Note: the PDK is modified. The flow below ran on ASAP7 with modified .lib files, in which the cells' delays, pin capacitances and power were randomly rescaled. The results are therefore not those of the original ASAP7. The other PDK files (.lef, .gds, wire RC) are unchanged.

`src/rtl/shift_add_multiplier.sv`:
```
// Sequential radix-2 unsigned shift-add multiplier with valid/ready handshake on both sides.
// One WIDTH+1-bit adder per cycle. The 2*WIDTH product is ready WIDTH cycles after accept.
module shift_add_multiplier #(
  parameter int unsigned WIDTH = 128
) (
  input  logic                 clk,
  input  logic                 reset,
  input  logic                 in_valid,
  output logic                 in_ready,
  input  logic [WIDTH-1:0]     a,
  input  logic [WIDTH-1:0]     b,
  output logic                 out_valid,
  input  logic                 out_ready,
  output logic [2*WIDTH-1:0]   product,
  output logic                 busy
);

  localparam int unsigned CW = (WIDTH > 1) ? $clog2(WIDTH) : 1;

  typedef enum logic [1:0] {IDLE, RUN, HOLD} state_t;

  state_t           state, state_next;
  logic [WIDTH-1:0] acc, multiplicand, multiplier;
  logic [CW-1:0]    count;
  logic [WIDTH:0]   sum;
  logic             last;

  assign last = (count == CW'(WIDTH - 1));

  // The carry-out is kept in sum[WIDTH], so no bit of the partial product is lost.
  always_comb begin
    sum = {1'b0, acc} + (multiplier[0] ? {1'b0, multiplicand} : {(WIDTH+1){1'b0}});
  end

  always_ff @(posedge clk or posedge reset) begin
    if (reset) state <= IDLE;
    else       state <= state_next;
  end

  always_comb begin
    state_next = state;
    unique case (state)
      IDLE:    if (in_valid)  state_next = RUN;
      RUN:     if (last)      state_next = HOLD;
      HOLD:    if (out_ready) state_next = IDLE;
      default:                state_next = IDLE;
    endcase
  end

  always_comb begin
    in_ready  = (state == IDLE);
    out_valid = (state == HOLD);
    busy      = (state != IDLE);
  end

  // {acc,multiplier} shifts right as one 2*WIDTH register; the low product bits migrate into multiplier.
  always_ff @(posedge clk or posedge reset) begin
    if (reset) begin
      acc          <= '0;
      multiplicand <= '0;
      multiplier   <= '0;
      count        <= '0;
      product      <= '0;
    end else begin
      unique case (state)
        IDLE: begin
          if (in_valid) begin
            multiplicand <= a;
            multiplier   <= b;
            acc          <= '0;
            count        <= '0;
          end
        end
        RUN: begin
          acc        <= sum[WIDTH:1];
          multiplier <= {sum[0], multiplier[WIDTH-1:1]};
          count      <= count + CW'(1);
          if (last) product <= {sum, multiplier[WIDTH-1:1]};
        end
        default: ;
      endcase
    end
  end

endmodule

```
`config.mk`:
```
export PLATFORM = asap7
export DESIGN_NAME = shift_add_multiplier
export DESIGN_NICKNAME = d
export VERILOG_FILES = /design/src/rtl/shift_add_multiplier.sv
export SDC_FILE = /design/constraint.sdc
export NUM_CORES = 2
export LEC_CHECK = 0
export BUFFER_PORTS_ARGS = -buffer_cell BUFx4_ASAP7_75t_R
export CORE_MARGIN = 3
export CORE_UTILIZATION = 55
export CORNER = TC
export CTS_CLUSTER_SIZE = 28
export DETAILED_ROUTE_END_ITERATION = 8
export HOLD_SLACK_MARGIN = 5.0
export PLACE_DENSITY = 0.89
export SLEW_MARGIN = 20
export SYNTH_ARGS = -nofsm -noshare
export SYNTH_HDL_FRONTEND = slang
export SYNTH_SLANG_ARGS = --single-unit
export TC_NLDM_LIB_FILES = /design/modified/asap7sc7p5t_AO_RVT_TT_nldm_211120.lib /design/modified/asap7sc7p5t_INVBUF_RVT_TT_nldm_220122.lib /design/modified/asap7sc7p5t_OA_RVT_TT_nldm_211120.lib /design/modified/asap7sc7p5t_SIMPLE_RVT_TT_nldm_211120.lib /design/modified/asap7sc7p5t_SEQ_RVT_TT_nldm_220123.lib
```
`constraint.sdc`:
```
# times in ps, capacitances in fF
create_clock -name clk -period 2210 [get_ports clk]
set_clock_uncertainty 20 [all_clocks]
set_input_delay 442 -clock clk [delete_from_list [all_inputs] [get_ports clk]]
set_output_delay 442 -clock clk [all_outputs]
set_load 3 [all_outputs]
```
`asap7_excerpts/config.mk`:
```
# Excerpt of asap7/config.mk
# The design's config.mk overrides what is set with ?=.
export DONT_USE_CELLS          = *x1p*_ASAP7* *xp*_ASAP7*
export DONT_USE_CELLS          += SDF* ICG*
export MIN_ROUTING_LAYER       ?= M2
export MIN_CLK_ROUTING_LAYER   ?= M4
export MAX_ROUTING_LAYER       ?= M7
```
`asap7_excerpts/tech.lef`:
```
# Excerpt of asap7/lef/asap7_tech_1x_201209.lef
LAYER M1
  TYPE ROUTING ;
  DIRECTION VERTICAL ;
  PITCH 0.036 ;
  WIDTH 0.018 ;
END M1
LAYER M2
  TYPE ROUTING ;
  DIRECTION HORIZONTAL ;
  WIDTH 0.018 ;
  PITCH 0.045 0.036 ;
END M2
LAYER M3
  TYPE ROUTING ;
  DIRECTION VERTICAL ;
  PITCH 0.036 ;
  WIDTH 0.018 ;
END M3
LAYER M4
  TYPE ROUTING ;
  DIRECTION HORIZONTAL ;
  PITCH 0.048 ;
  WIDTH 0.024 ;
END M4
LAYER M5
  TYPE ROUTING ;
  DIRECTION VERTICAL ;
  PITCH 0.048 ;
  WIDTH 0.024 ;
END M5
LAYER M6
  TYPE ROUTING ;
  DIRECTION HORIZONTAL ;
  PITCH 0.064 ;
  WIDTH 0.032 ;
END M6
LAYER M7
  TYPE ROUTING ;
  DIRECTION VERTICAL ;
  PITCH 0.064 ;
  WIDTH 0.032 ;
  TYPE ROUTING ;
  DIRECTION VERTICAL ;
END M7
# Excerpt of asap7/lef/asap7sc7p5t_28_R_1x_220121a.lef
SITE asap7sc7p5t
  CLASS CORE ;
  SIZE 0.054 BY 0.270 ;
END asap7sc7p5t
```
`asap7_excerpts/setRC.tcl`:
```
# Excerpt of asap7/setRC.tcl
# kohm/um and fF/um, for estimates until the routed wires are extracted.
set_layer_rc -layer M2 -resistance 4.62311E-02 -capacitance 1.84542E-01
set_layer_rc -layer M3 -resistance 3.63251E-02 -capacitance 1.53955E-01
set_layer_rc -layer M4 -resistance 2.03083E-02 -capacitance 1.89434E-01
set_layer_rc -layer M5 -resistance 1.93005E-02 -capacitance 1.71593E-01
set_layer_rc -layer M6 -resistance 1.18619E-02 -capacitance 1.76146E-01
set_layer_rc -layer M7 -resistance 1.25311E-02 -capacitance 1.47030E-01
set_wire_rc -signal -resistance 3.23151E-02 -capacitance 1.73323E-01
set_wire_rc -clock -resistance 5.13971E-02 -capacitance 1.44549E-01
```
`asap7_excerpts/modified/cells.lib`:
```
/* modified .lib: these are not the original PDK's values */
/* An excerpt, not the whole library; the values are the modified ones that the flow read. It holds,
   for a selection of cell families, the type with the most instances after synthesis. It also
   covers part of the worst setup path after layout. Delay tables are given for some arcs of that
   path, cut to the rows and columns near its slews and loads. Of an arc's conditions, only those
   that set its delay on the path are kept. Further tables are examples, with their first few index
   points only. All files have the units and conditions of the first. Everything else is left out.
   */
/* /design/modified/asap7sc7p5t_AO_RVT_TT_nldm_211120.lib (modified) */
library (asap7sc7p5t_AO_RVT_TT_nldm_211120) {
  delay_model : table_lookup;
  capacitive_load_unit (1,ff);
  leakage_power_unit : "1pW";
  time_unit : "1ps";
  voltage_unit : "1V";
  nom_voltage : 0.7;
  lu_table_template (delay_template_7x7_x1) {
    variable_1 : input_net_transition;
    variable_2 : total_output_net_capacitance;
  }
  cell (AO21x1_ASAP7_75t_R) {
    area : 0.08748;
    leakage_power () {
      value : 82.5064;
    }
    pin (Y) {
      direction : output;
      function : "(A1 * A2) + (B)";
      timing () {
        related_pin : "A1";
        timing_sense : positive_unate;
        timing_type : combinational;
        cell_rise (delay_template_7x7_x1) {
          index_1 ("5, 10");
          index_2 ("0.72, 1.44, 2.88");
          values ( \
            "14.9774, 17.917, 23.2587", \
            "15.9726, 18.9108, 24.2476" \
          );
        }
      }
    }
    pin (A1) {
      direction : input;
      capacitance : 0.706152;
    }
    pin (A2) {
      direction : input;
      capacitance : 0.723925;
    }
    pin (B) {
      direction : input;
      capacitance : 0.724836;
    }
  }
}
/* /design/modified/asap7sc7p5t_INVBUF_RVT_TT_nldm_220122.lib (modified) */
library (asap7sc7p5t_INVBUF_RVT_TT_nldm_211120) {
  lu_table_template (delay_template_7x7_x1) {
    variable_1 : input_net_transition;
    variable_2 : total_output_net_capacitance;
  }
  cell (BUFx2_ASAP7_75t_R) {
    area : 0.0729;
    leakage_power () {
      value : 94.1339;
    }
    pin (Y) {
      direction : output;
      function : "A";
    }
    pin (A) {
      direction : input;
      capacitance : 0.475508;
    }
  }
  cell (BUFx3_ASAP7_75t_R) {
    area : 0.08748;
    pin (Y) {
      direction : output;
      function : "A";
      timing () {
        related_pin : "A";
        timing_sense : positive_unate;
        timing_type : combinational;
        cell_rise (delay_template_7x7_x1) {
          index_1 ("160, 320");
          index_2 ("46.08, 92.16");
          values ( \
            "63.9759, 101.971", \
            "71.8332, 109.669" \
          );
        }
      }
    }
    pin (A) {
      direction : input;
      capacitance : 0.560335;
    }
  }
  cell (BUFx4_ASAP7_75t_R) {
    area : 0.10206;
    pin (Y) {
      direction : output;
      function : "A";
      timing () {
        related_pin : "A";
        timing_sense : positive_unate;
        timing_type : combinational;
        cell_rise (delay_template_7x7_x1) {
          index_1 ("5, 10");
          index_2 ("23.04, 46.08");
          values ( \
            "28.5543, 42.9336", \
            "29.6313, 44.0216" \
          );
        }
      }
    }
    pin (A) {
      direction : input;
      capacitance : 0.479488;
    }
  }
  cell (INVx1_ASAP7_75t_R) {
    area : 0.04374;
    leakage_power () {
      value : 26.6026;
    }
    pin (Y) {
      direction : output;
      function : "!A";
      timing () {
        related_pin : "A";
        timing_sense : negative_unate;
        timing_type : combinational;
        cell_rise (delay_template_7x7_x1) {
          index_1 ("5, 10");
          index_2 ("0.72, 1.44, 2.88");
          values ( \
            "5.24943, 7.47935, 11.8374", \
            "6.61151, 8.82808, 13.1578" \
          );
        }
      }
    }
    pin (A) {
      direction : input;
      capacitance : 0.68812;
    }
  }
}
/* /design/modified/asap7sc7p5t_OA_RVT_TT_nldm_211120.lib (modified) */
library (asap7sc7p5t_OA_RVT_TT_nldm_211120) {
  lu_table_template (delay_template_7x7_x1) {
    variable_1 : input_net_transition;
    variable_2 : total_output_net_capacitance;
  }
  power_lut_template (power_template_7x7_x1) {
    variable_1 : input_transition_time;
    variable_2 : total_output_net_capacitance;
  }
  cell (OA21x2_ASAP7_75t_R) {
    area : 0.10206;
    leakage_power () {
      value : 94.2457;
    }
    pin (Y) {
      direction : output;
      function : "(A1 * B) + (A2 * B)";
      timing () {
        related_pin : "A2";
        timing_sense : positive_unate;
        timing_type : combinational;
        cell_rise (delay_template_7x7_x1) {
          index_1 ("40, 80, 160");
          index_2 ("11.52, 23.04, 46.08");
          values ( \
            "41.913, 60.3145, 96.716", \
            "47.7354, 66.2182, 102.783", \
            "55.5435, 74.0002, 110.766" \
          );
        }
      }
      timing () {
        related_pin : "B";
        timing_sense : positive_unate;
        timing_type : combinational;
        when : "(A1 * !A2)";
        cell_rise (delay_template_7x7_x1) {
          index_1 ("160, 320");
          index_2 ("1.44, 2.88");
          values ( \
            "35.1299, 38.3272", \
            "44.1234, 47.6518" \
          );
        }
      }
      internal_power () {
        related_pin : "B";
        when : "(!A1 * A2)";
        rise_power (power_template_7x7_x1) {
          index_1 ("5, 10, 20");
          index_2 ("1.44, 2.88");
          values ( \
            "0.173348, 0.181725", \
            "0.169653, 0.177777", \
            "0.165476, 0.169238" \
          );
        }
      }
    }
    pin (A1) {
      direction : input;
      capacitance : 0.698902;
    }
    pin (A2) {
      direction : input;
      capacitance : 0.736963;
    }
    pin (B) {
      direction : input;
      capacitance : 0.721544;
    }
  }
}
/* /design/modified/asap7sc7p5t_SIMPLE_RVT_TT_nldm_211120.lib (modified) */
library (asap7sc7p5t_SIMPLE_RVT_TT_nldm_211120) {
  lu_table_template (delay_template_7x7_x1) {
    variable_1 : input_net_transition;
    variable_2 : total_output_net_capacitance;
  }
  power_lut_template (power_template_7x7_x1) {
    variable_1 : input_transition_time;
    variable_2 : total_output_net_capacitance;
  }
  cell (AND2x2_ASAP7_75t_R) {
    area : 0.08748;
    leakage_power () {
      value : 88.3737;
    }
    pin (Y) {
      direction : output;
      function : "(A * B)";
      timing () {
        related_pin : "A";
        timing_sense : positive_unate;
        timing_type : combinational;
        cell_rise (delay_template_7x7_x1) {
          index_1 ("5, 10, 20");
          index_2 ("1.44, 2.88, 5.76");
          values ( \
            "10.2032, 12.0847, 15.3536", \
            "10.8392, 12.715, 15.9965", \
            "12.0514, 13.924, 17.1971" \
          );
        }
      }
    }
    pin (A) {
      direction : input;
      capacitance : 0.439827;
    }
    pin (B) {
      direction : input;
      capacitance : 0.478953;
    }
  }
  cell (MAJx2_ASAP7_75t_R) {
    area : 0.13122;
    leakage_power () {
      value : 94.3877;
    }
    pin (Y) {
      direction : output;
      function : "(A * B) + (A * C) + (B * C)";
      timing () {
        related_pin : "A";
        timing_sense : positive_unate;
        timing_type : combinational;
        cell_rise (delay_template_7x7_x1) {
          index_1 ("5, 10, 20");
          index_2 ("1.44, 2.88, 5.76");
          values ( \
            "13.7381, 16.1759, 20.315", \
            "14.6733, 17.1062, 21.2452", \
            "16.7239, 19.1473, 23.2858" \
          );
        }
      }
    }
    pin (A) {
      direction : input;
      capacitance : 0.747022;
    }
    pin (B) {
      direction : input;
      capacitance : 1.40964;
    }
    pin (C) {
      direction : input;
      capacitance : 1.19876;
    }
  }
  cell (NAND2x1_ASAP7_75t_R) {
    area : 0.08748;
    leakage_power () {
      value : 55.6537;
    }
    pin (Y) {
      direction : output;
      function : "(!A) + (!B)";
      timing () {
        related_pin : "A";
        timing_sense : negative_unate;
        timing_type : combinational;
        cell_rise (delay_template_7x7_x1) {
          index_1 ("5, 10");
          index_2 ("0.72, 1.44, 2.88");
          values ( \
            "6.64134, 8.53843, 12.2386", \
            "7.7392, 9.69856, 13.3864" \
          );
        }
      }
      internal_power () {
        related_pin : "B";
        rise_power (power_template_7x7_x1) {
          index_1 ("5, 10");
          index_2 ("0.72, 1.44");
          values ( \
            "0.170628, 0.177415", \
            "0.163915, 0.169233" \
          );
        }
      }
    }
    pin (A) {
      direction : input;
      capacitance : 0.841656;
    }
    pin (B) {
      direction : input;
      capacitance : 0.841781;
    }
  }
  cell (NOR2x1_ASAP7_75t_R) {
    area : 0.08748;
    leakage_power () {
      value : 40.2108;
    }
    pin (Y) {
      direction : output;
      function : "(!A * !B)";
      timing () {
        related_pin : "A";
        timing_sense : negative_unate;
        timing_type : combinational;
        cell_rise (delay_template_7x7_x1) {
          index_1 ("5, 10, 20");
          index_2 ("0.72, 1.44");
          values ( \
            "5.50771, 7.17269", \
            "6.40001, 8.07812", \
            "7.81672, 9.68403" \
          );
        }
      }
    }
    pin (A) {
      direction : input;
      capacitance : 0.971319;
    }
    pin (B) {
      direction : input;
      capacitance : 0.986665;
    }
  }
  cell (OR2x2_ASAP7_75t_R) {
    area : 0.08748;
    leakage_power () {
      value : 96.119;
    }
    pin (Y) {
      direction : output;
      function : "(A) + (B)";
      timing () {
        related_pin : "A";
        timing_sense : positive_unate;
        timing_type : combinational;
        cell_rise (delay_template_7x7_x1) {
          index_1 ("5, 10");
          index_2 ("1.44, 2.88, 5.76");
          values ( \
            "12.8962, 15.2477, 19.4543", \
            "14.1258, 16.4884, 20.697" \
          );
        }
      }
    }
    pin (A) {
      direction : input;
      capacitance : 0.516851;
    }
    pin (B) {
      direction : input;
      capacitance : 0.531179;
    }
  }
  cell (TIEHIx1_ASAP7_75t_R) {
    area : 0.04374;
    leakage_power () {
      value : 0.438416;
    }
    pin (H) {
      direction : output;
      function : "1";
    }
  }
  cell (XNOR2x2_ASAP7_75t_R) {
    area : 0.16038;
    leakage_power () {
      value : 144.288;
    }
    pin (Y) {
      direction : output;
      function : "(A * B) + (!A * !B)";
      timing () {
        related_pin : "A";
        timing_sense : positive_unate;
        timing_type : combinational;
        when : "B";
        cell_rise (delay_template_7x7_x1) {
          index_1 ("5, 10, 20");
          index_2 ("1.44, 2.88");
          values ( \
            "16.9815, 19.8474", \
            "17.8769, 20.7424", \
            "19.6202, 22.4762" \
          );
        }
      }
    }
    pin (A) {
      direction : input;
      capacitance : 1.17691;
    }
    pin (B) {
      direction : input;
      capacitance : 1.13782;
    }
  }
}
/* /design/modified/asap7sc7p5t_SEQ_RVT_TT_nldm_220123.lib (modified) */
library (asap7sc7p5t_SEQ_RVT_TT_nldm_220123) {
  lu_table_template (delay_template_7x7) {
    variable_1 : input_net_transition;
    variable_2 : total_output_net_capacitance;
  }
  power_lut_template (passive_power_template_7x1) {
    variable_1 : input_transition_time;
  }
  cell (DFFASRHQNx1_ASAP7_75t_R) {
    area : 0.37908;
    leakage_power () {
      value : 178.904;
    }
    pin (QN) {
      direction : output;
      function : "IQN";
      timing () {
        related_pin : "CLK";
        timing_sense : non_unate;
        timing_type : rising_edge;
        cell_rise (delay_template_7x7) {
          index_1 ("5, 10");
          index_2 ("0.72, 1.44");
          values ( \
            "26.1559, 28.801", \
            "27.0355, 29.6798" \
          );
        }
      }
    }
    pin (CLK) {
      direction : input;
      capacitance : 0.416609;
      internal_power () {
        when : "(!D * !RESETN * !SETN * !QN)";
        rise_power (passive_power_template_7x1) {
          index_1 ("5, 10");
          values ( \
            "0.285705, 0.282596" \
          );
        }
      }
    }
    pin (D) {
      direction : input;
      capacitance : 0.505511;
    }
    pin (RESETN) {
      direction : input;
      capacitance : 0.665811;
    }
    pin (SETN) {
      direction : input;
      capacitance : 0.971505;
    }
    ff (IQN,IQNN) {
      clear : "!SETN";
      clocked_on : "CLK";
      next_state : "!D";
      preset : "!RESETN";
    }
  }
}
```
The following results are with the modified .lib, not the original.
# ---- The excerpt's cells in the synthesized netlist
# cell count area_um2
set synth_cells_by_type {}
lappend synth_cells_by_type {DFFASRHQNx1 649 246.023}
lappend synth_cells_by_type {NAND2x1 528 46.189}
lappend synth_cells_by_type {AO21x1 473 41.378}
lappend synth_cells_by_type {INVx1 440 19.246}
lappend synth_cells_by_type {OA21x2 425 43.376}
lappend synth_cells_by_type {BUFx2 405 29.524}
lappend synth_cells_by_type {AND2x2 336 29.393}
lappend synth_cells_by_type {NOR2x1 211 18.458}
lappend synth_cells_by_type {XNOR2x2 205 32.878}
lappend synth_cells_by_type {OR2x2 147 12.860}
lappend synth_cells_by_type {MAJx2 82 10.760}
lappend synth_cells_by_type {BUFx3 27 2.362}
lappend synth_cells_by_type {TIEHIx1 1 0.044}
lappend synth_cells_by_type {{other types (30)} 1076 136.644}
lappend synth_cells_by_type {{all cells} 5005 669.135}

# ---- Cell delays on the worst setup path of the routed design
# Loads are pin plus wire capacitance. Wire resistance can move a delay away from a plain table lookup.
dict set report layout_path_start {
  kind {input-to-reg}
  input_arrival_ps 442.0
}
# cell pins edges input_wire_delay_ps in_slew_ps output_load_fF cell_delay_ps
set layout_arcs {}
lappend layout_arcs {BUFx4 {A to Y} {rise to rise} 0.2 0.6 28.16 24.0}
lappend layout_arcs {OA21x2 {A2 to Y} {rise to rise} 5.2 50.2 45.10 88.3}
lappend layout_arcs {BUFx3 {A to Y} {rise to rise} 3.0 179.5 68.59 58.4}
lappend layout_arcs {BUFx3 {A to Y} {rise to rise} 57.5 220.7 60.05 55.8}
lappend layout_arcs {OA21x2 {B to Y} {rise to rise} 42.9 177.2 0.55 34.1}
dict set report layout_capture {
  t_arrival_ps 811.4
  t_required_ps 2234.8
  slack_ps 1423.5
}

The following results are with the modified .lib, not the original.
==> out/qor.yml <==
outcome:
  outcome: "finished, violations left"
  violations: "max-slew violations"
worst_setup_path:
  cp_max_fo: 88
  path_buf_inv: 3
  r2r_setup_slack_ps: 1526
  cp_slowest_cell: "OA21x2"
  critPathArrivalTime_ps: 811
  end_kind: "flip-flop"
  timing.rr.start: "multiplier[0]$_DFFE_PP0P_"
  critical_path.top_delay_family: "buffers and inverters"
  cpPeakStageDelay_ps: 88
  worstPathCellList: "BUFx4 > OA21x2 > BUFx3 > BUFx3 > OA21x2"
  critPathKind: "in -> reg"
  start_kind: "input pin"
  crit_start: "in_valid"
  regToRegEndpoint: "acc[110]$_DFFE_PP0P_"
  r2r_cells: 14
  required_ps: 2235
power_and_ir_drop:
  combPwrFrac_pct: 66.1
  p_switching_uw: 1261
  ir_drop_mv: 1.465
  power.density_nw_per_um2: 3980
  power.internal_uw: 1711
  total_power_uw: 2973
  p_seq_share_pct: 26.4
  swShare_pct: 42.43
  power_frac_clock_pct: 7.5
  power.leakage_uw: 0.3516
place:
  dp.cells: 6076
  gp_congestion: 0.6542
  dpl.hpwl_um: 13840
  dpl_worst_slack_ps: 1403
  port_buffers: 518
min_path:
  min_delay_path_depth: 1
  whs_endpoint: "product[177]$_DFFE_PP0P_"
  hold_class: "reg -> reg"
  hold_start: "product[177]$_DFFE_PP0P_"
clocking:
  cts_max_level: 2
  ctsHoldBuffers: 0
  root_buffer: "BUFx8"
  cts_resized: 0
  cts_tree: "done"
  clock_path_buffers: 3
  post-cts-setup-buffer-count: 0
  clk_pin_slew_worst_paths_ps: 9
  cts_buffers: 40
  clkLatencyLatePin_ps: 62
  cts_sinks: 649
sta:
  rsz0062_at_grt: "no"
  final-hold-violation-count: 0
  setup_tns_ps: 0
  setup-violations-final: 0
  slew_viol_final: 29
  setup_ws_ps: 1423
  fin_crit_sh_pct: 35.59
  period_needed_ps: 786.5
  slew-limit-headroom_pct: -12.15
  clock.fmax_mhz: 1271
  worstMarginPinSlew_ps: 358.9
yosys:
  synthArstFlopShare_pct: 100.0
  seq_area_frac_synth_pct: 36.77
  avgSynthCellArea_um2: 0.1337
  yosysTopAreaCell: "DFFASRHQNx1"
  yosys_register_bits: 649
  synth_most_common_cell: "DFFASRHQNx1"
  yosysTopAreaCellShare_pct: 36.77
  yosys-top-cells-area: "DFFASRHQNx1 37%, NAND2x1 6.9%, OA21x2 6.5%"
  synth.distinct_cells: 43
  ys_warn_count: 1
  syn-cell-area_um2: 669.1
  synth_ff_type: "DFFASRHQNx1"
  synth_common_cells: "649 x DFFASRHQNx1, 528 x NAND2x1, 473 x AO21x1, 440 x INVx1, 425 x OA21x2"
  synthCells: 5005
detailed_routing:
  drc_errors: 0
  final_antenna_net_count: 0
  vias: 50460
  first_pass_iters: 5
  drt_wl_total_um: 17930
  dr_wl_m3_um: 8466
  m2_length_um: 5321
  wl_m4_um: 2945
  routedWlPerCell_um: 2.914
  drt_iter0_drc: 1714
  viasPerCell: 8.203
grt:
  grt_pass1_vias: 43490
  grt-ovfl-total: 0
  grt_pass1_wl_um: 25990
  track_usage_pct: 12.32
  grt_max_degree: 145
layout:
  areaGrowthSynthToFinish_pct: 11.62
  layout-drive-gt1-share_pct: 37.20
  final_util_pct: 62.05
  nets: 6063
  ff_latch_area_um2: 246.0
  diodes: 0
  instances_no_fill: 6152
  multi_input_area_um2: 369.6
  fillers: 5829
floorplanning:
  std_cell_rows: 128
  io_pins: 519
  start_util_pct: 55.59
  die_w_um: 40.88
  core_um2: 1204
  die_h_um: 40.88
  die-area_um2: 1671
flow_run:
  cap_violations: 0
==> cell families after synthesis <==
| group | synth area share [%] |
|---|---|
| AO/OA/AOI/OAI | 26.64 |
| AND/OR/NAND/NOR | 18.19 |
| buffers and inverters | 7.986 |
| flip-flops | 36.77 |
| XOR/XNOR | 8.770 |
| adder cells (fa/ha/maj) | 1.639 |
| other | 0.006537 |
==> worst max-delay path by stage <==
| stage | endpoint | slack (ps) | cells after the start |
|---|---|---|---|
| detailed placement | multiplier[8]$_DFFE_PP0P_ | 1403 | 6 |
| floorplan | acc[0]$_DFFE_PP0P_ | 482 | 1 |
| CTS | multiplier[13]$_DFFE_PP0P_ | 1467 | 6 |
| finish | state[0]$_DFFE_PP0P_ | 1423 | 5 |
| global placement | multiplier[5]$_DFFE_PP0P_ | 1404 | 6 |
| global route | state[0]$_DFFE_PP0P_ | 1428 | 5 |
==> final cells by class <==
cell class	instances	share of cell area (%)
flip-flops and latches	649	32.94
clock buffers	52	1.767
well taps	321	1.253
repair buffers	554	7.750
multi-input cells	3468	49.49
tie cells	649	3.801
clock inverters	19	0.4158
inverters	440	2.583
==> cells in the final DEF, fill, tap and decap left out, types with 8 or more instances in the layout <==
master,Yosys,routed
MAJx2,82,82
AO31x2,12,12
AO32x1,154,154
AO221x1,29,29
OR3x1,26,26
AO21x1,473,473
NOR2x1,211,211
OR2x2,147,147
XNOR2x1,10,10
OR4x1,29,29
BUFx6f,4,10
BUFx4,0,518
AND4x1,17,17
INVx1,440,439
AO22x1,10,10
BUFx3,27,21
AOI21x1,179,179
BUFx16f,0,39
DFFASRHQNx1,649,649
OAI21x1,72,72
XNOR2x2,205,205
NAND2x1,528,528
OA211x2,162,162
AND3x1,71,71
AND2x2,336,336
TIEHIx1,1,649
INVx4,0,8
XOR2x2,150,150
OA21x2,425,425
AOI211x1,8,8
OAI22x1,91,91
==> worst reg2reg max path, stage by stage (launching register included) <==
cell and delay, ps:
DFFASRHQNx1 83, BUFx3 49, BUFx6f 55, BUFx3 124
NOR2x1 61, XNOR2x2 25, AO32x1 34, AO21x1 29
AO21x1 29, AOI21x1 17, OAI21x1 18, AOI221x1 37
OA31x2 37, XNOR2x2 29, AO32x1 28
==> routing by layer <==
layer	vias up	track usage (%)	part of all wire (%)
M2	27670	26.42	30
M1	17700	-	-
M5	16	4.753	6.6
M6	4	0	0.078
M7	-	0	0.017
M3	4403	24.33	47
M4	672	5.005	16
==> sequential cells by signal, indices dropped and copies added, names as in the netlist <==
name / flops
product: 256
count: 7
state: 2
multiplier: 128
acc: 128
multiplicand: 128
==> metrics by stage <==
step	hold WS (ps)	instance area, um^2
detailed placement	11.26	728.9
CTS	11.11	745.2
floorplan	10.20	697.5
finish	11.49	746.9
global placement	11.18	728.9
global route	11.66	746.9
==> power groups by stage <==
stage | sequential [uW] | combinational (uW) | clock (uW)
after global routing | 794 | 2020 | 233
after detailed placement | 786 | 1940 | 0
final | 784 | 1970 | 222
after floorplan | 676 | 1790 | 0
after global placement | 782 | 1920 | 0
after CTS | 782 | 1950 | 223
No activity file was read; power rests on OpenSTA's default activity.
